<file path="src/rtl/std_block_ram_arbiter.sv">
// Round-robin arbiter sharing one single-port block RAM between NUM_PORTS requesters,
// with optional zero-fill after reset and in-order response routing back to the issuer.
module std_block_ram_arbiter #(
    parameter int NUM_PORTS         = 2,
    parameter int DATA_WIDTH        = 32,
    parameter int ADDR_WIDTH        = 10,
    parameter int MASK_WIDTH        = DATA_WIDTH / 8,
    parameter int ENABLE_OUTPUT_REG = 0,
    parameter int CLEAR_ON_RESET    = 0
) (
    input  logic                             clk,
    input  logic                             rst,
    input  logic [NUM_PORTS-1:0]             i_req_valid,
    output logic [NUM_PORTS-1:0]             o_req_ready,
    input  logic [NUM_PORTS*MASK_WIDTH-1:0]  i_req_write_enable,
    input  logic [NUM_PORTS*ADDR_WIDTH-1:0]  i_req_addr,
    input  logic [NUM_PORTS*DATA_WIDTH-1:0]  i_req_data,
    output logic [NUM_PORTS-1:0]             o_resp_valid,
    output logic [DATA_WIDTH-1:0]            o_resp_data,
    output logic                             o_init_done,
    output logic                             o_ram_enable,
    output logic                             o_ram_enable_output,
    output logic [MASK_WIDTH-1:0]            o_ram_write_enable,
    output logic [ADDR_WIDTH-1:0]            o_ram_addr,
    output logic [DATA_WIDTH-1:0]            o_ram_data_in,
    input  logic [DATA_WIDTH-1:0]            i_ram_data_out
);

    localparam int PTR_W = $clog2(NUM_PORTS);
    localparam int LAT   = 1 + ENABLE_OUTPUT_REG;
    localparam logic [PTR_W:0]   NP        = NUM_PORTS[PTR_W:0];
    localparam logic [PTR_W-1:0] LAST_PORT = PTR_W'(NUM_PORTS - 1);

    typedef enum logic {
        ST_INIT = 1'b0,
        ST_RUN  = 1'b1
    } state_t;

    localparam state_t RESET_STATE = (CLEAR_ON_RESET != 0) ? ST_INIT : ST_RUN;

    state_t                  r_state;
    state_t                  w_next_state;
    logic [PTR_W-1:0]        r_ptr;
    logic [PTR_W-1:0]        w_next_ptr;
    logic [PTR_W-1:0]        w_grant_idx;
    logic                    w_grant_found;
    logic [PTR_W:0]          w_scan;
    logic                    w_accept;
    logic [ADDR_WIDTH-1:0]   r_init_cnt;
    logic [ADDR_WIDTH-1:0]   w_next_init_cnt;
    logic                    r_init_done;
    logic                    r_tag_valid [LAT];
    logic [PTR_W-1:0]        r_tag_port  [LAT];
    logic [NUM_PORTS-1:0]    w_resp_valid;
    logic [NUM_PORTS-1:0]    w_req_ready;
    logic                    w_ram_enable;
    logic [MASK_WIDTH-1:0]   w_ram_write_enable;
    logic [ADDR_WIDTH-1:0]   w_ram_addr;
    logic [DATA_WIDTH-1:0]   w_ram_data_in;

    // Round-robin search: first valid port at or after r_ptr, wrapping at NUM_PORTS.
    always_comb begin
        w_grant_found = 1'b0;
        w_grant_idx   = '0;
        w_scan        = '0;
        for (int k = 0; k < NUM_PORTS; k++) begin
            w_scan = {1'b0, r_ptr} + (PTR_W + 1)'(k);
            if (w_scan >= NP) begin
                w_scan = w_scan - NP;
            end else begin
                w_scan = w_scan;
            end
            if (!w_grant_found && i_req_valid[w_scan[PTR_W-1:0]]) begin
                w_grant_found = 1'b1;
                w_grant_idx   = w_scan[PTR_W-1:0];
            end else begin
                w_grant_found = w_grant_found;
            end
        end
    end

    // Next-state logic and RAM pin drive; rst masks every RAM access and handshake.
    always_comb begin
        w_next_state       = r_state;
        w_next_ptr         = r_ptr;
        w_next_init_cnt    = r_init_cnt;
        w_accept           = 1'b0;
        w_req_ready        = '0;
        w_ram_enable       = 1'b0;
        w_ram_write_enable = '0;
        w_ram_addr         = '0;
        w_ram_data_in      = '0;
        case (r_state)
            ST_INIT: begin
                if (!rst) begin
                    w_ram_enable       = 1'b1;
                    w_ram_write_enable = '1;
                    w_ram_addr         = r_init_cnt;
                    w_next_init_cnt    = r_init_cnt + 1'b1;
                    if (r_init_cnt == '1) begin
                        w_next_state = ST_RUN;
                    end else begin
                        w_next_state = ST_INIT;
                    end
                end else begin
                    w_ram_enable = 1'b0;
                end
            end
            ST_RUN: begin
                if (w_grant_found && !rst) begin
                    w_accept                 = 1'b1;
                    w_req_ready[w_grant_idx] = 1'b1;
                    w_ram_enable             = 1'b1;
                    w_ram_write_enable = i_req_write_enable[w_grant_idx*MASK_WIDTH +: MASK_WIDTH];
                    w_ram_addr         = i_req_addr[w_grant_idx*ADDR_WIDTH +: ADDR_WIDTH];
                    w_ram_data_in      = i_req_data[w_grant_idx*DATA_WIDTH +: DATA_WIDTH];
                    if (w_grant_idx == LAST_PORT) begin
                        w_next_ptr = '0;
                    end else begin
                        w_next_ptr = w_grant_idx + 1'b1;
                    end
                end else begin
                    w_accept = 1'b0;
                end
            end
            default: begin
                w_next_state = RESET_STATE;
            end
        endcase
    end

    // State, round-robin pointer, init counter and init_done flag.
    always_ff @(posedge clk) begin
        if (rst) begin
            r_state     <= RESET_STATE;
            r_ptr       <= '0;
            r_init_cnt  <= '0;
            r_init_done <= 1'b0;
        end else begin
            r_state     <= w_next_state;
            r_ptr       <= w_next_ptr;
            r_init_cnt  <= w_next_init_cnt;
            r_init_done <= (w_next_state == ST_RUN);
        end
    end

    // Response tag pipe, one stage per cycle of RAM read latency.
    always_ff @(posedge clk) begin
        if (rst) begin
            for (int k = 0; k < LAT; k++) begin
                r_tag_valid[k] <= 1'b0;
                r_tag_port[k]  <= '0;
            end
        end else begin
            r_tag_valid[0] <= w_accept;
            r_tag_port[0]  <= w_grant_idx;
            for (int k = 1; k < LAT; k++) begin
                r_tag_valid[k] <= r_tag_valid[k-1];
                r_tag_port[k]  <= r_tag_port[k-1];
            end
        end
    end

    // A response landing in a reset cycle belongs to a dropped transaction.
    always_comb begin
        w_resp_valid = '0;
        if (r_tag_valid[LAT-1] && !rst) begin
            w_resp_valid[r_tag_port[LAT-1]] = 1'b1;
        end else begin
            w_resp_valid = '0;
        end
    end

    assign o_req_ready         = w_req_ready;
    assign o_resp_valid        = w_resp_valid;
    assign o_resp_data         = i_ram_data_out;
    assign o_init_done         = r_init_done;
    assign o_ram_enable        = w_ram_enable;
    assign o_ram_enable_output = 1'b1;
    assign o_ram_write_enable  = w_ram_write_enable;
    assign o_ram_addr          = w_ram_addr;
    assign o_ram_data_in       = w_ram_data_in;

endmodule

</file>
<file path="config.mk">
export PLATFORM = asap7
export DESIGN_NAME = std_block_ram_arbiter
export DESIGN_NICKNAME = d
export VERILOG_FILES = /design/src/rtl/std_block_ram_arbiter.sv
export SDC_FILE = /design/constraint.sdc
export NUM_CORES = 1
export LEC_CHECK = 0
export BUFFER_PORTS_ARGS = -buffer_cell BUFx2_ASAP7_75t_R
export CAP_MARGIN = 20
export CORE_MARGIN = 1
export CORE_UTILIZATION = 34
export CORNER = WC
export DETAILED_ROUTE_END_ITERATION = 10
export PLACE_DENSITY_LB_ADDON = 0.05
export SLEW_MARGIN = 20
export SYNTH_ARGS = -nofsm -noshare
export SYNTH_HDL_FRONTEND = slang
export SYNTH_SLANG_ARGS = --single-unit
</file>
<file path="constraint.sdc">
# times in ps, capacitances in fF
create_clock -name clk -period 470 [get_ports clk]
set_input_delay 141 -clock clk [delete_from_list [all_inputs] [get_ports clk]]
set_output_delay 141 -clock clk [all_outputs]
set_load 1 [all_outputs]
</file>
<file path="asap7_excerpts/config.mk">
# From asap7/config.mk (excerpt)
# The design's config.mk overrides what is set with ?=.
export DONT_USE_CELLS          = *x1p*_ASAP7* *xp*_ASAP7*
export DONT_USE_CELLS          += SDF* ICG*
export PLACE_DENSITY ?= 0.60
export MIN_ROUTING_LAYER       ?= M2
export MIN_CLK_ROUTING_LAYER   ?= M4
export MAX_ROUTING_LAYER       ?= M7
</file>
<file path="asap7_excerpts/tech.lef">
# From asap7/lef/asap7_tech_1x_201209.lef (excerpt)
LAYER M1
  TYPE ROUTING ;
  DIRECTION VERTICAL ;
  PITCH 0.036 ;
  WIDTH 0.018 ;
END M1
LAYER M2
  TYPE ROUTING ;
  DIRECTION HORIZONTAL ;
  WIDTH 0.018 ;
  PITCH 0.045 0.036 ;
END M2
LAYER M3
  TYPE ROUTING ;
  DIRECTION VERTICAL ;
  PITCH 0.036 ;
  WIDTH 0.018 ;
END M3
LAYER M4
  TYPE ROUTING ;
  DIRECTION HORIZONTAL ;
  PITCH 0.048 ;
  WIDTH 0.024 ;
END M4
LAYER M5
  TYPE ROUTING ;
  DIRECTION VERTICAL ;
  PITCH 0.048 ;
  WIDTH 0.024 ;
END M5
LAYER M6
  TYPE ROUTING ;
  DIRECTION HORIZONTAL ;
  PITCH 0.064 ;
  WIDTH 0.032 ;
END M6
LAYER M7
  TYPE ROUTING ;
  DIRECTION VERTICAL ;
  PITCH 0.064 ;
  WIDTH 0.032 ;
  TYPE ROUTING ;
  DIRECTION VERTICAL ;
END M7
# From asap7/lef/asap7sc7p5t_28_R_1x_220121a.lef (excerpt)
SITE asap7sc7p5t
  CLASS CORE ;
  SIZE 0.054 BY 0.270 ;
END asap7sc7p5t
</file>
<file path="asap7_excerpts/setRC.tcl">
# From asap7/setRC.tcl (excerpt)
# Resistance in kohm and capacitance in fF, per um of wire. Final timing uses extracted values instead.
set_layer_rc -layer M2 -resistance 4.62311E-02 -capacitance 1.84542E-01
set_layer_rc -layer M3 -resistance 3.63251E-02 -capacitance 1.53955E-01
set_layer_rc -layer M4 -resistance 2.03083E-02 -capacitance 1.89434E-01
set_layer_rc -layer M5 -resistance 1.93005E-02 -capacitance 1.71593E-01
set_layer_rc -layer M6 -resistance 1.18619E-02 -capacitance 1.76146E-01
set_layer_rc -layer M7 -resistance 1.25311E-02 -capacitance 1.47030E-01
set_wire_rc -signal -resistance 3.23151E-02 -capacitance 1.73323E-01
set_wire_rc -clock -resistance 5.13971E-02 -capacitance 1.44549E-01
</file>
<file path="asap7_excerpts/cells.lib">
/* Excerpt of the cell library that the flow read, with its values unchanged. It holds, for a
   selection of cell families, the type with the most instances after synthesis of run 1. It also
   covers part of the worst setup path after layout of run 1. Delay tables are given for some arcs
   of that path. Where several tables fit an arc's edges, the slowest sets its delay; tables that
   set no delay on this path are left out. The other tables are samples, cut to their first index
   points. Units and nominal conditions, the same in each file, are given once. Everything else is
   left out. */
/* asap7/lib/NLDM/asap7sc7p5t_AO_RVT_SS_nldm_211120.lib.gz */
library (asap7sc7p5t_AO_RVT_SS_nldm_211120) {
  delay_model : table_lookup;
  capacitive_load_unit (1,ff);
  leakage_power_unit : "1pW";
  time_unit : "1ps";
  voltage_unit : "1V";
  nom_temperature : 100;
  nom_voltage : 0.63;
  operating_conditions (PVT_0P63V_100C) {
    process : 1;
    temperature : 100;
    voltage : 0.63;
  }
  lu_table_template (delay_template_7x7_x1) {
    variable_1 : input_net_transition;
    variable_2 : total_output_net_capacitance;
  }
  cell (AO222x2_ASAP7_75t_R) {
    area : 0.17496;
    pin (Y) {
      direction : output;
      function : "(A1 * A2) + (B1 * B2) + (C1 * C2)";
      max_capacitance : 92.16;
      timing () {
        related_pin : "A2";
        timing_sense : positive_unate;
        timing_type : combinational;
        when : "(A1 * B1 * !B2 * C1 * !C2)";
        cell_fall (delay_template_7x7_x1) {
          index_1 ("5, 10, 20, 40, 80, 160, 320");
          index_2 ("1.44, 2.88, 5.76, 11.52, 23.04, 46.08, 92.16");
          values ( \
            "65.9903, 72.918, 83.729, 101.058, 131.341, 188.233, 300.268", \
            "67.3781, 74.3243, 85.1038, 102.481, 132.746, 189.61, 301.667", \
            "69.723, 76.6541, 87.4398, 104.843, 135.102, 192.011, 304.056", \
            "73.5841, 80.5168, 91.2955, 108.741, 139.033, 195.914, 307.955", \
            "80.8509, 87.7785, 98.4951, 115.916, 146.166, 203.046, 315.076", \
            "92.0517, 99.3286, 110.483, 128.216, 158.727, 215.729, 327.742", \
            "108.835, 116.576, 128.397, 146.956, 178.186, 235.357, 347.574" \
          );
        }
      }
    }
    pin (A1) {
      direction : input;
      capacitance : 0.505873;
    }
    pin (A2) {
      direction : input;
      capacitance : 0.476042;
    }
    pin (B1) {
      direction : input;
      capacitance : 0.502801;
    }
    pin (B2) {
      direction : input;
      capacitance : 0.460242;
    }
    pin (C1) {
      direction : input;
      capacitance : 0.547447;
    }
    pin (C2) {
      direction : input;
      capacitance : 0.504078;
    }
  }
  cell (AO22x1_ASAP7_75t_R) {
    area : 0.13122;
    leakage_power () {
      value : 1510.12;
    }
    pin (Y) {
      direction : output;
      function : "(A1 * A2) + (B1 * B2)";
      max_capacitance : 46.08;
    }
    pin (A1) {
      direction : input;
      capacitance : 0.347415;
    }
    pin (A2) {
      direction : input;
      capacitance : 0.380679;
    }
    pin (B1) {
      direction : input;
      capacitance : 0.36981;
    }
    pin (B2) {
      direction : input;
      capacitance : 0.395381;
    }
  }
}
/* asap7/lib/NLDM/asap7sc7p5t_INVBUF_RVT_SS_nldm_220122.lib.gz */
library (asap7sc7p5t_INVBUF_RVT_SS_nldm_211120) {
  lu_table_template (delay_template_7x7_x1) {
    variable_1 : input_net_transition;
    variable_2 : total_output_net_capacitance;
  }
  power_lut_template (power_template_7x7_x1) {
    variable_1 : input_transition_time;
    variable_2 : total_output_net_capacitance;
  }
  cell (BUFx2_ASAP7_75t_R) {
    area : 0.0729;
    leakage_power () {
      value : 1885.9;
    }
    pin (Y) {
      direction : output;
      function : "A";
      max_capacitance : 92.16;
      internal_power () {
        related_pin : "A";
        rise_power (power_template_7x7_x1) {
          index_1 ("5, 10, 20");
          index_2 ("1.44, 2.88");
          values ( \
            "0.136934, 0.143171", \
            "0.135041, 0.141069", \
            "0.130876, 0.135984" \
          );
        }
      }
    }
    pin (A) {
      direction : input;
      capacitance : 0.5065;
    }
  }
  cell (BUFx3_ASAP7_75t_R) {
    area : 0.08748;
    pin (Y) {
      direction : output;
      function : "A";
      max_capacitance : 92.16;
      timing () {
        related_pin : "A";
        timing_sense : positive_unate;
        timing_type : combinational;
        cell_rise (delay_template_7x7_x1) {
          index_1 ("5, 10, 20, 40, 80, 160, 320");
          index_2 ("1.44, 2.88, 5.76, 11.52, 23.04, 46.08, 92.16");
          values ( \
            "21.6123, 25.3873, 32.0785, 44.7256, 69.5331, 118.873, 217.384", \
            "23.3848, 27.1437, 33.8478, 46.5008, 71.3093, 120.657, 219.173", \
            "27.1431, 30.8771, 37.5719, 50.2205, 75.0318, 124.384, 222.905", \
            "33.8486, 37.6256, 44.2903, 56.9299, 81.7746, 131.14, 229.669", \
            "43.5504, 47.4832, 54.324, 67.0602, 91.8163, 141.166, 239.709", \
            "57.0291, 61.3566, 68.4197, 81.1013, 105.991, 155.123, 253.688", \
            "75.1665, 80.082, 87.7301, 100.672, 125.284, 174.562, 273.628" \
          );
        }
      }
    }
    pin (A) {
      direction : input;
      capacitance : 0.587707;
    }
  }
}
/* asap7/lib/NLDM/asap7sc7p5t_SEQ_RVT_SS_nldm_220123.lib */
library (asap7sc7p5t_SEQ_RVT_SS_nldm_220123) {
  power_lut_template (passive_power_template_7x1) {
    variable_1 : input_transition_time;
  }
  cell (DFFHQNx1_ASAP7_75t_R) {
    area : 0.2916;
    leakage_power () {
      value : 3148.24;
    }
    pin (QN) {
      direction : output;
      function : "IQN";
      max_capacitance : 46.08;
    }
    pin (CLK) {
      direction : input;
      capacitance : 0.446638;
      internal_power () {
        when : "(!D * !QN)";
        fall_power (passive_power_template_7x1) {
          index_1 ("5, 10, 20");
          values ( \
            "0.451302, 0.449199, 0.445102" \
          );
        }
      }
    }
    pin (D) {
      direction : input;
      capacitance : 0.524726;
    }
    ff (IQN,IQNN) {
      clocked_on : "CLK";
      next_state : "!D";
    }
  }
}
/* asap7/lib/NLDM/asap7sc7p5t_SIMPLE_RVT_SS_nldm_211120.lib.gz */
library (asap7sc7p5t_SIMPLE_RVT_SS_nldm_211120) {
  lu_table_template (delay_template_7x7_x1) {
    variable_1 : input_net_transition;
    variable_2 : total_output_net_capacitance;
  }
  cell (NOR2x1_ASAP7_75t_R) {
    area : 0.08748;
    pin (Y) {
      direction : output;
      function : "(!A * !B)";
      max_capacitance : 46.08;
      timing () {
        related_pin : "A";
        timing_sense : negative_unate;
        timing_type : combinational;
        cell_fall (delay_template_7x7_x1) {
          index_1 ("5, 10, 20, 40, 80, 160, 320");
          index_2 ("0.72, 1.44, 2.88, 5.76, 11.52, 23.04, 46.08");
          values ( \
            "12.0386, 15.6286, 22.8026, 36.8278, 64.767, 120.513, 231.886", \
            "13.7228, 17.4208, 24.5666, 38.6405, 66.4963, 122.243, 233.643", \
            "17.4058, 21.118, 28.2535, 42.3532, 70.3399, 125.952, 237.205", \
            "23.6587, 28.3449, 35.9602, 49.8647, 77.89, 133.478, 244.721", \
            "32.5823, 38.8807, 49.1963, 65.5221, 93.3472, 148.663, 259.699", \
            "45.3184, 54.0087, 68.5181, 90.6727, 124.382, 180.645, 290.304", \
            "63.9678, 75.7201, 95.4401, 126.185, 173.026, 242.659, 353.637" \
          );
        }
      }
    }
    pin (A) {
      direction : input;
      capacitance : 0.940205;
    }
    pin (B) {
      direction : input;
      capacitance : 0.955654;
    }
  }
}
</file>
## Cells and area after synthesis of run 1, for the excerpt's cell types

Cells by type:

| library cell | count | area (um^2) |
|---|---|---|
| BUFx2 | 38 | 2.770 |
| AO22x1 | 17 | 2.231 |
| DFFHQNx1 | 15 | 4.374 |
| AO222x2 | 10 | 1.750 |
| BUFx3 | 3 | 0.262 |
| NOR2x1 | 2 | 0.175 |
| other types (23) | 84 | 8.486 |
| all cells | 169 | 20.048 |

## Cell delays on the worst setup path of the routed design of run 1

With extracted wires. A load is pins plus wire; the timer also models wire resistance, so a delay can differ from the table's value at that load.

| start of the path | value |
|---|---|
| path type | input-to-output |
| arrival at the input port | 141.0 ps |

Arcs:

| library cell | pins | edges | wire delay to the input (ps) | input slew (ps) | load capacitance (fF) | cell delay (ps) |
|---|---|---|---|---|---|---|
| BUFx3 | A to Y | rise to rise | 0.0 | 0.1 | 1.74 | 20.6 |
| NOR2x1 | A to Y | rise to fall | 0.2 | 15.0 | 1.71 | 20.6 |
| OA211x2 | C to Y | fall to fall | 0.1 | 28.0 | 3.36 | 71.1 |
| BUFx6f | A to Y | fall to fall | 0.1 | 34.3 | 11.59 | 41.0 |
| AO222x2 | A2 to Y | fall to fall | 4.3 | 31.8 | 0.72 | 68.5 |
| BUFx3 | A to Y | fall to fall | 0.1 | 21.1 | 1.19 | 29.9 |

| at the end point | value |
|---|---|
| data arrival time | 397.6 ps |
| required time | 329.0 ps |
| slack | -68.6 ps |

==> results of run 1 <==
-- worst min-delay path by stage --
stage                                     from                 end  slack (ps)  cells past startpoint
floorplan           r_init_cnt[9]$_SDFFE_PP0N_  r_state$_SDFF_PP1_          95                      2
global placement    r_init_cnt[9]$_SDFFE_PP0N_  r_state$_SDFF_PP1_         100                      2
detailed placement  r_init_cnt[9]$_SDFFE_PP0N_  r_state$_SDFF_PP1_         101                      2
CTS                 r_init_cnt[9]$_SDFFE_PP0N_  r_state$_SDFF_PP1_          99                      2
global route        r_init_cnt[9]$_SDFFE_PP0N_  r_state$_SDFF_PP1_         103                      2
finish              r_init_cnt[9]$_SDFFE_PP0N_  r_state$_SDFF_PP1_          97                      2
-- cell families (layout without fill, tap and decap cells) --
| family | count (synthesis) | in the layout | share of synthesized area (%) |
|---|---|---|---|
| buf+inv | 62 | 181 | 22.04 |
| flops | 15 | 15 | 21.82 |
| xor+xnor | 2 | 2 | 1.673 |
| other cells | 1 | 1 | 0.2182 |
| simple gates | 34 | 34 | 15.78 |
| compound gates | 55 | 55 | 38.47 |
-- routing by layer --
| metal | up-vias | global-route usage [%] | routed length (um) | part of all wire, % |
|---|---|---|---|---|
| M4 | 127 | 4.685 | 133 | 18 |
| M3 | 199 | 14.45 | 260 | 36 |
| M5 | 10 | 6.247 | 95 | 13 |
| M2 | 1039 | 17.89 | 227 | 32 |
| M1 | 835 | - | - | - |
| M7 | - | 0 | 0 | 0 |
| M6 | 0 | 0.4405 | 2 | 0.28 |
-- through the flow --
| stage | cell area (um^2) | hold WS, ps |
|---|---|---|
| detailed placement | 29.80 | 101.2 |
| floorplan | 20.05 | 94.98 |
| finish | 31.26 | 97.02 |
| CTS | 30.82 | 98.73 |
| global route | 31.26 | 103.1 |
| global placement | 29.80 | 100.3 |
-- area by class of cell --
cell class / instances / share of cell area [%]
Multi-Input combinational cell: 91 / 36.24
Timing Repair Buffer: 161 / 41.14
Tap cell: 56 / 5.224
Tie cell: 1 / 0.1399
Sequential cell: 15 / 13.99
Clock buffer: 4 / 0.9328
Inverter: 16 / 2.332
-- power breakdown --
group          switching, uW  total [uW]  internal, uW
sequential             0.273        30.2          29.9
combinational           11.9        35.9          23.5
clock                   8.66        15.4          6.72
total                   20.9        81.5          60.2
-- Yosys cell counts --
cell type   n  area (um^2)
OAI21x1     2       0.2333
BUFx2      38        2.770
AND2x2      3       0.2624
TIEHIx1     1      0.04374
OR4x2       1       0.1166
BUFx6f      3       0.4374
AND3x2      2       0.2041
AO222x2    10        1.750
OR3x1       3       0.2624
AND3x1      8       0.6998
DFFHQNx1   15        4.374
AO22x2     15        2.187
BUFx3       3       0.2624
AO22x1     17        2.231
AO21x1      2       0.1750
NOR2x1      2       0.1750
XNOR2x2     1       0.1604
BUFx4f      2       0.2333
OR5x1       2       0.2333
AOI21x1     2       0.2333
NAND2x1     7       0.6124
INVx1      15       0.6561
XNOR2x1     1       0.1750
OA211x2     1       0.1166
OR4x1       5       0.5103
AO221x1     4       0.5832
OA21x2      2       0.2041
INVx2       1      0.05832
OR2x2       1      0.08748
-- state kept, by name (all words and copies together) (netlist names) --
register and cells:
o_init_done 1, r_init_cnt 10, r_ptr 1, r_state 1, r_tag_port 1, r_tag_valid 1
-- what timing repair did --
item	4_1_cts	5_1_grt
cloned	1	0
setup endpoints to repair	49	49
setup buffers	1	0
pin swaps	0	3
resized for setup	31	22
-- cell usage in the layout, fill, tap and decap left out, types with 2 or more instances in the layout --
cell      count
BUFx6f        5
AND3x2        3
AOI21x1       2
INVx1        14
AO22x2       16
NOR2x1        2
OR3x1         3
OA21x2        2
AND2x2        2
AO221x1       4
NAND2x1       7
OAI21x1       2
AO21x1        2
BUFx3        39
BUFx2       120
OR4x1         5
INVx2         2
AO22x1       16
AO222x2      10
OR5x1         2
AND3x1        7
DFFHQNx1     15
-- worst max-delay path, delay by kind of cell --
| family | cells | cell delay, ps |
|---|---|---|
| AO/OA/AOI/OAI | 2 | 140 |
| AND/OR/NAND/NOR | 1 | 21 |
| buffers and inverters | 3 | 91 |
==> flow_summary.toml, run 1 <==
[placed_design]
dp_slack_ps = -68.17
io_buffers = 147
place_inst = 338
hpwl_um = 617.2
place_congestion = 0.5660

[worst_setup_path]
cp_max_fo = 21
crit_path_max_incr_delay_ps = 71
crit_slowest_cell = "OA211x2"
crit_path_end_kind = "output pin"
cp-endpoint = "o_ram_addr[2]"
rr_endpoint = "r_init_cnt[7]$_SDFFE_PP0N_"
start_kind = "primary input"
path_class = "primary input to output pin"
rr_startpoint = "r_init_cnt[4]$_SDFFE_PP0N_"
cp.required_ps = 329
path_cells = "BUFx3 > NOR2x1 > OA211x2 > BUFx6f > AO222x2 > BUFx3"
worst_path_most_repeated_cell = "BUFx3"
critPathLaunch = "rst"
arrival_ps = 398
reg2regPathDepth = 4
reg2reg_slack_ps = 106

[routing]
drtIter0Drc = 62
viasPerCell = 6.424
avgRoutedWirePerCell_um = 2.090
vias = 2210
dr.pass1.iters = 4
drc = 0
totalWireLength_um = 719
postRouteAntennaNets = 0

[final_layout]
finalCoreUtilization_pct = 54.31
fill_cells = 326
seq_area_um2 = 4.374
fin_cells = 344
fin_nets = 417
n_antenna_cell = 0
drive_above_1_share_pct = 71.18
multi_input_area_um2 = 11.33
areaGrowthSynthToFinish_pct = 55.93

[logic_synthesis]
synthCells = 169
avgSynthCellArea_um2 = 0.1186
synth-seq-cells = 15
synth_fp_nets = 297
synth_warnings = 1
seq_area_frac_synth_pct = 21.82
synth_area_um2 = 20.05
synth_cell_types = 29

[clocking]
ctsRootBufferMaster = "BUFx2"
cts_made_buffers = 3
cts_max_level = 1
clock-sinks = 15
cts_tree = "built"
cts_hold_buf = 0
worstSkewPairLatency_ps = 62
clkTransAtPathRegs_ps = 38
clock_tree.buffer_depth = 2

[timing]
fin_ws_ps = -68.58
min_period_ps = 538.6
drv_slew = 0
hold_viol_final = 0
setup_violations = 48
fin_crit_sh_pct = 114.6
rsz0062_at_grt = "yes"
slew_headroom_pct = 73.34
tightest_slew_ps = 85.32
finClkSkew_ps = 5.450
tns_ps = -2100
fmax_mhz = 1857

[min_path]
min_path_type = "register to register"

[power_and_ir_drop]
p_total_uw = 81.46
ir_worst_vdd_v = 0.0008212
p_leak_uw = 0.4361
p_per_area_nw_per_um2 = 2606

[floorplan]
num_rows = 28
start_util_pct = 34.83
dieHeight_um = 9.678
core-area_um2 = 57.56
ios = 213
die_x_um = 9.678
dieArea_um2 = 93.66

[global_routing]
grt_pass1_vias = 2059
overflow = 0
grt.total_usage_pct = 8.732
grt_max_degree = 27
grt_pass1_wl_mm = 1.014

[outcome]
status = "finished with violations"
violations = "negative setup slack"

[run]
maxCapViolCount = 0
(Power assumes the default switching activity.)
==> run 2: changes to the inputs <==
==> constraint.sdc (replaced) <==
# times in ps, capacitances in fF
create_clock -name clk -period 470 [get_ports clk]
set_input_delay 94 -clock clk [delete_from_list [all_inputs] [get_ports clk]]
set_output_delay 94 -clock clk [all_outputs]
set_load 1 [all_outputs]
==> run 2 against run 1 <==
Effect of this change:
- largest cell class unchanged
- critical endpoint is now o_ram_addr[9]
- flip-flop and latch count unchanged
- the run still ends with negative setup slack unresolved
- first-iteration DRC count increased by 48%
- clock power up 3%
- design area shrank 2.1%
- critical path type is now register to output pin
==> flow_summary.toml, run 2 (synthesis results as in run 1) <==
[final_layout]
final_area_um2 = 30.62
fin_cells = 340
drive_above_1_share_pct = 70.07
final_cell_mix = "BUFx2 (126), BUFx3 (30), AO22x1 (17)"
largest_register = "r_init_cnt"
fin_nets = 413
finalCoreUtilization_pct = 53.19
n_antenna_cell = 0
areaGrowthSynthToFinish_pct = 52.73
layout_commonest_cell = "BUFx2"
largest_reg_flops = 10

[timing]
hold_viol_final = 0
tightest_slew_ps = 93.69
fin_ws_ps = -18.43
rsz0062_at_grt = "yes"
fin_crit_sh_pct = 103.9
fmax_mhz = 2047
finClkSkew_ps = 6.347
tns_ps = -158.2
slew_headroom_pct = 70.72
min_period_ps = 488.4
drv_slew = 0
setup_violations = 10

[run]
maxCapViolCount = 0

[worst_setup_path]
cp_max_fo = 29
path_class = "register to output pin"
start_kind = "register"
crit_path_end_kind = "output pin"
cp.required_ps = 376
arrival_ps = 394

[outcome]
status = "finished with violations"
violations = "negative setup slack"

[placed_design]
hpwl_um = 605.8
place_congestion = 0.5689
place_inst = 334
dpl_cell_area_um2 = 29.44
io_buffers = 147

[global_routing]
grt_pass1_vias = 2050
grt.total_usage_pct = 8.484
grt_pass1_wl_mm = 1.002
grt_max_degree = 31
overflow = 0

[floorplan]
ios = 213
num_rows = 28
dieArea_um2 = 93.66
core-area_um2 = 57.56
dieHeight_um = 9.678
start_util_pct = 34.83
die_x_um = 9.678

[clocking]
cts_tree = "built"
worstSkewPairLatency_ps = 64
cts_max_level = 1
clock-sinks = 15
clkTransAtPathRegs_ps = 38
cts_hold_buf = 0
cts_made_buffers = 3
clock_tree.buffer_depth = 2
ctsRootBufferMaster = "BUFx2"

[routing]
vias = 2187
route.m3.wl_um = 265
top_layer = "M6"
drtIter0Drc = 92
route.layer.m2.wl_um = 215
postRouteAntennaNets = 0
totalWireLength_um = 707
viasPerCell = 6.432
route.m4.wl_um = 133
avgRoutedWirePerCell_um = 2.079
dr.pass1.iters = 4
drc = 0

[power_and_ir_drop]
p_switching_uw = 21.03
p_leak_uw = 0.4154
sw_frac_of_total_pct = 26.04
p_total_uw = 80.73
p_seq_share_pct = 37.4
cell_internal_pwr_uw = 59.29
ir_worst_vdd_v = 0.0006857
p_per_area_nw_per_um2 = 2637
clock_power_share_pct = 19.6
power_frac_comb_pct = 43.0

[min_path]
min_path_type = "primary input to register"
[run 2: layout make-up]
cell class	count	area, um^2
clock buffers	4	0.2916
fillers	344	26.94
inverters	16	0.7144
multi-input cells	91	11.23
flip-flops and latches	15	4.374
well taps	56	1.633
tie cells	1	0.04374
repair buffers	157	12.33
[run 2: power groups by stage]
stage | Combinational [uW] | Sequential (uW) | Clock, uW
after floorplan | 18.0 | 31.4 | 0
after global placement | 32.3 | 31.4 | 0
after detailed placement | 32.3 | 31.4 | 0
after CTS | 33.3 | 30.2 | 16.1
after global routing | 36.3 | 30.2 | 17.1
final | 34.7 | 30.2 | 15.8
[run 2: routing by layer]
layer	GRT usage, %	up-vias
M1	-	827
M2	17.26	1020
M3	14.62	197
M4	4.054	131
M5	5.918	12
M6	0.4405	0
M7	0	-
[run 2: what timing repair did]
action	4_1_cts	5_1_grt
endpoints found under the setup margin	15	46
resized for setup	14	25
pin swaps	1	0
gates cloned	0	1
setup buffers	0	1
[run 2: worst paths after layout]
check / slack [ps] / startpoint / cells after the start / endpoint
worst min-delay path: 63 / i_req_valid[1] / 2 / r_tag_port[0]$_SDFF_PP0_
worst max-delay path: -18 / r_state$_SDFF_PP1_ / 5 / o_ram_addr[9]
worst max register to register: 105 / r_init_cnt[4]$_SDFFE_PP0N_ / 4 / r_init_cnt[7]$_SDFFE_PP0N_
worst min register to register: 100 / r_init_cnt[9]$_SDFFE_PP0N_ / 2 / r_state$_SDFF_PP1_
[run 2: worst max-delay path, stage by stage (launching register included)]
cell	delay [ps]
DFFHQNx1	90
NOR2x1	30
OA211x2	69
BUFx12f	38
AO222x2	68
BUFx3	30
[run 2: stage by stage]
step	setup WS, ps	hold WS, ps
after floorplan	76.34	85.32
after global placement	25.56	103.0
after detailed placement	24.62	102.4
after CTS	-17.70	60.97
after global routing	-32.05	58.81
final	-18.43	62.55
==> run 3: changes to the inputs <==
--- a/config.mk
+++ b/config.mk
@@ -12,6 +12,7 @@
 export CORNER = WC
 export DETAILED_ROUTE_END_ITERATION = 10
 export PLACE_DENSITY_LB_ADDON = 0.05
+export SKIP_CTS_REPAIR_TIMING = 1
 export SLEW_MARGIN = 20
 export SYNTH_ARGS = -nofsm -noshare
 export SYNTH_HDL_FRONTEND = slang
==> run 3 against run 2 <==
Effect of this change:
- the flow still finishes with violations (negative setup slack)
- via count increased by 1.1%
- design area unchanged
- register-to-register slack about the same
- utilization unchanged
- final cell count unchanged
- flip-flop and latch count unchanged
- first-iteration DRC count decreased by 11%
- total power about the same
- clock skew about the same
- non-clock buffer count unchanged
- clock power about the same
- largest cell class unchanged
- largest power group unchanged
==> flow_summary.toml, run 3 (synthesis results as in run 1) <==
[final_layout]
areaGrowthSynthToFinish_pct = 52.73
fin_cells = 340
largest_reg_flops = 10
fin_nets = 413
final_area_um2 = 30.62
n_antenna_cell = 0
largest_register = "r_init_cnt"
final_cell_mix = "BUFx2 (126), BUFx3 (30), AO22x1 (17)"
finalCoreUtilization_pct = 53.19
drive_above_1_share_pct = 70.07
layout_commonest_cell = "BUFx2"

[timing]
fmax_mhz = 2050
tightest_slew_ps = 93.74
tns_ps = -154.5
fin_crit_sh_pct = 103.8
fin_ws_ps = -17.77
finClkSkew_ps = 6.348
slew_headroom_pct = 70.71
min_period_ps = 487.8
rsz0062_at_grt = "yes"
drv_slew = 0
setup_violations = 10
hold_viol_final = 0

[worst_setup_path]
path_cells = "NOR2x1 > OA211x2 > BUFx12f > AO222x2 > BUFx3"
crit_path_end_kind = "output pin"
rr_startpoint = "r_init_cnt[4]$_SDFFE_PP0N_"
worst-path-stages = 5
crit_buf_inv = 2
rr_endpoint = "r_init_cnt[7]$_SDFFE_PP0N_"
crit_slowest_cell = "DFFHQNx1"
arrival_ps = 394
reg2reg_slack_ps = 105
path_class = "register to output pin"
cp.required_ps = 376
reg2regPathDepth = 4
critPathLaunch = "r_state$_SDFF_PP1_"
start_kind = "register"
cp-endpoint = "o_ram_addr[9]"
cp_max_fo = 29
crit_path_max_incr_delay_ps = 90
critPathTopFamily = "compound AO/OA/AOI/OAI gates"

[clocking]
cts_made_buffers = 3
worstSkewPairLatency_ps = 64
cts_tree = "built"
clock-sinks = 15
clock_tree.buffer_depth = 2
clkTransAtPathRegs_ps = 38
cts_max_level = 1
ctsRootBufferMaster = "BUFx2"

[routing]
postRouteAntennaNets = 0
vias = 2212
drc = 0
avgRoutedWirePerCell_um = 2.094
viasPerCell = 6.506
dr.pass1.iters = 2
drtIter0Drc = 82
totalWireLength_um = 712

[power_and_ir_drop]
p_leak_uw = 0.4154
ir_worst_vdd_v = 0.0006768
p_per_area_nw_per_um2 = 2637

[min_path]
hold_start = "i_req_valid[1]"
min_path_type = "primary input to register"

[global_routing]
grt.total_usage_pct = 8.508
grt_pass1_wl_mm = 1.004
overflow = 0
grt_max_degree = 31
grt_pass1_vias = 2060

[floorplan]
dieHeight_um = 9.678
dieArea_um2 = 93.66
num_rows = 28
die_x_um = 9.678
core-area_um2 = 57.56
ios = 213
start_util_pct = 34.83

[placed_design]
dpl_cell_area_um2 = 29.44
place_inst = 334
hpwl_um = 605.8
io_buffers = 147
place_congestion = 0.5689

[run]
maxCapViolCount = 0

[outcome]
status = "finished with violations"
violations = "negative setup slack"
==> run 3: cell counts in the layout (fill, tap and decap cells not counted) <==
Identical to the previous run, type by type.
==> run 3: final cells by class <==
| type | count | area (um^2) |
|---|---|---|
| fillers | 343 | 26.94 |
| repair buffers | 157 | 12.33 |
| multi-input cells | 91 | 11.23 |
| flip-flops and latches | 15 | 4.374 |
| well taps | 56 | 1.633 |
| inverters | 16 | 0.7144 |
| clock buffers | 4 | 0.2916 |
| tie cells | 1 | 0.04374 |
==> run 3: routing by layer <==
metal | wire length, um | track usage [%] | vias up
M3 | 266 | 14.66 | 192
M7 | 0 | 0 | -
M6 | 2 | 0.4405 | 0
M4 | 132 | 4.099 | 135
M1 | - | - | 827
M2 | 217 | 17.30 | 1046
M5 | 92 | 5.918 | 12
==> run 3: worst min path at each step <==
stage	endpoint	slack, ps	cells past startpoint
4_1_cts	r_tag_port[0]$_SDFF_PP0_	61	2
6_report	r_tag_port[0]$_SDFF_PP0_	63	2
2_1_floorplan	o_init_done$_SDFF_PP0_	85	1
5_1_grt	r_tag_port[0]$_SDFF_PP0_	59	2
3_5_place_dp	r_state$_SDFF_PP1_	102	2
3_3_place_gp	r_state$_SDFF_PP1_	103	2
==> run 3: stage by stage <==
step,setup WS (ps),hold WS [ps],total power (uW)
finish,-17.77,62.56,80.74
global route,-32.05,58.81,83.65
CTS,-23.17,60.97,78.63
detailed placement,24.62,102.4,63.68
global placement,25.56,103.0,63.69
floorplan,76.34,85.32,49.35
==> run 3: power by group <==
| group | total [uW] | leakage, uW | internal (uW) | switching, uW |
|---|---|---|---|---|
| clock network | 15.8 | 0.00377 | 6.72 | 9.12 |
| logic | 34.7 | 0.371 | 22.7 | 11.7 |
| registers | 30.2 | 0.0401 | 29.9 | 0.261 |
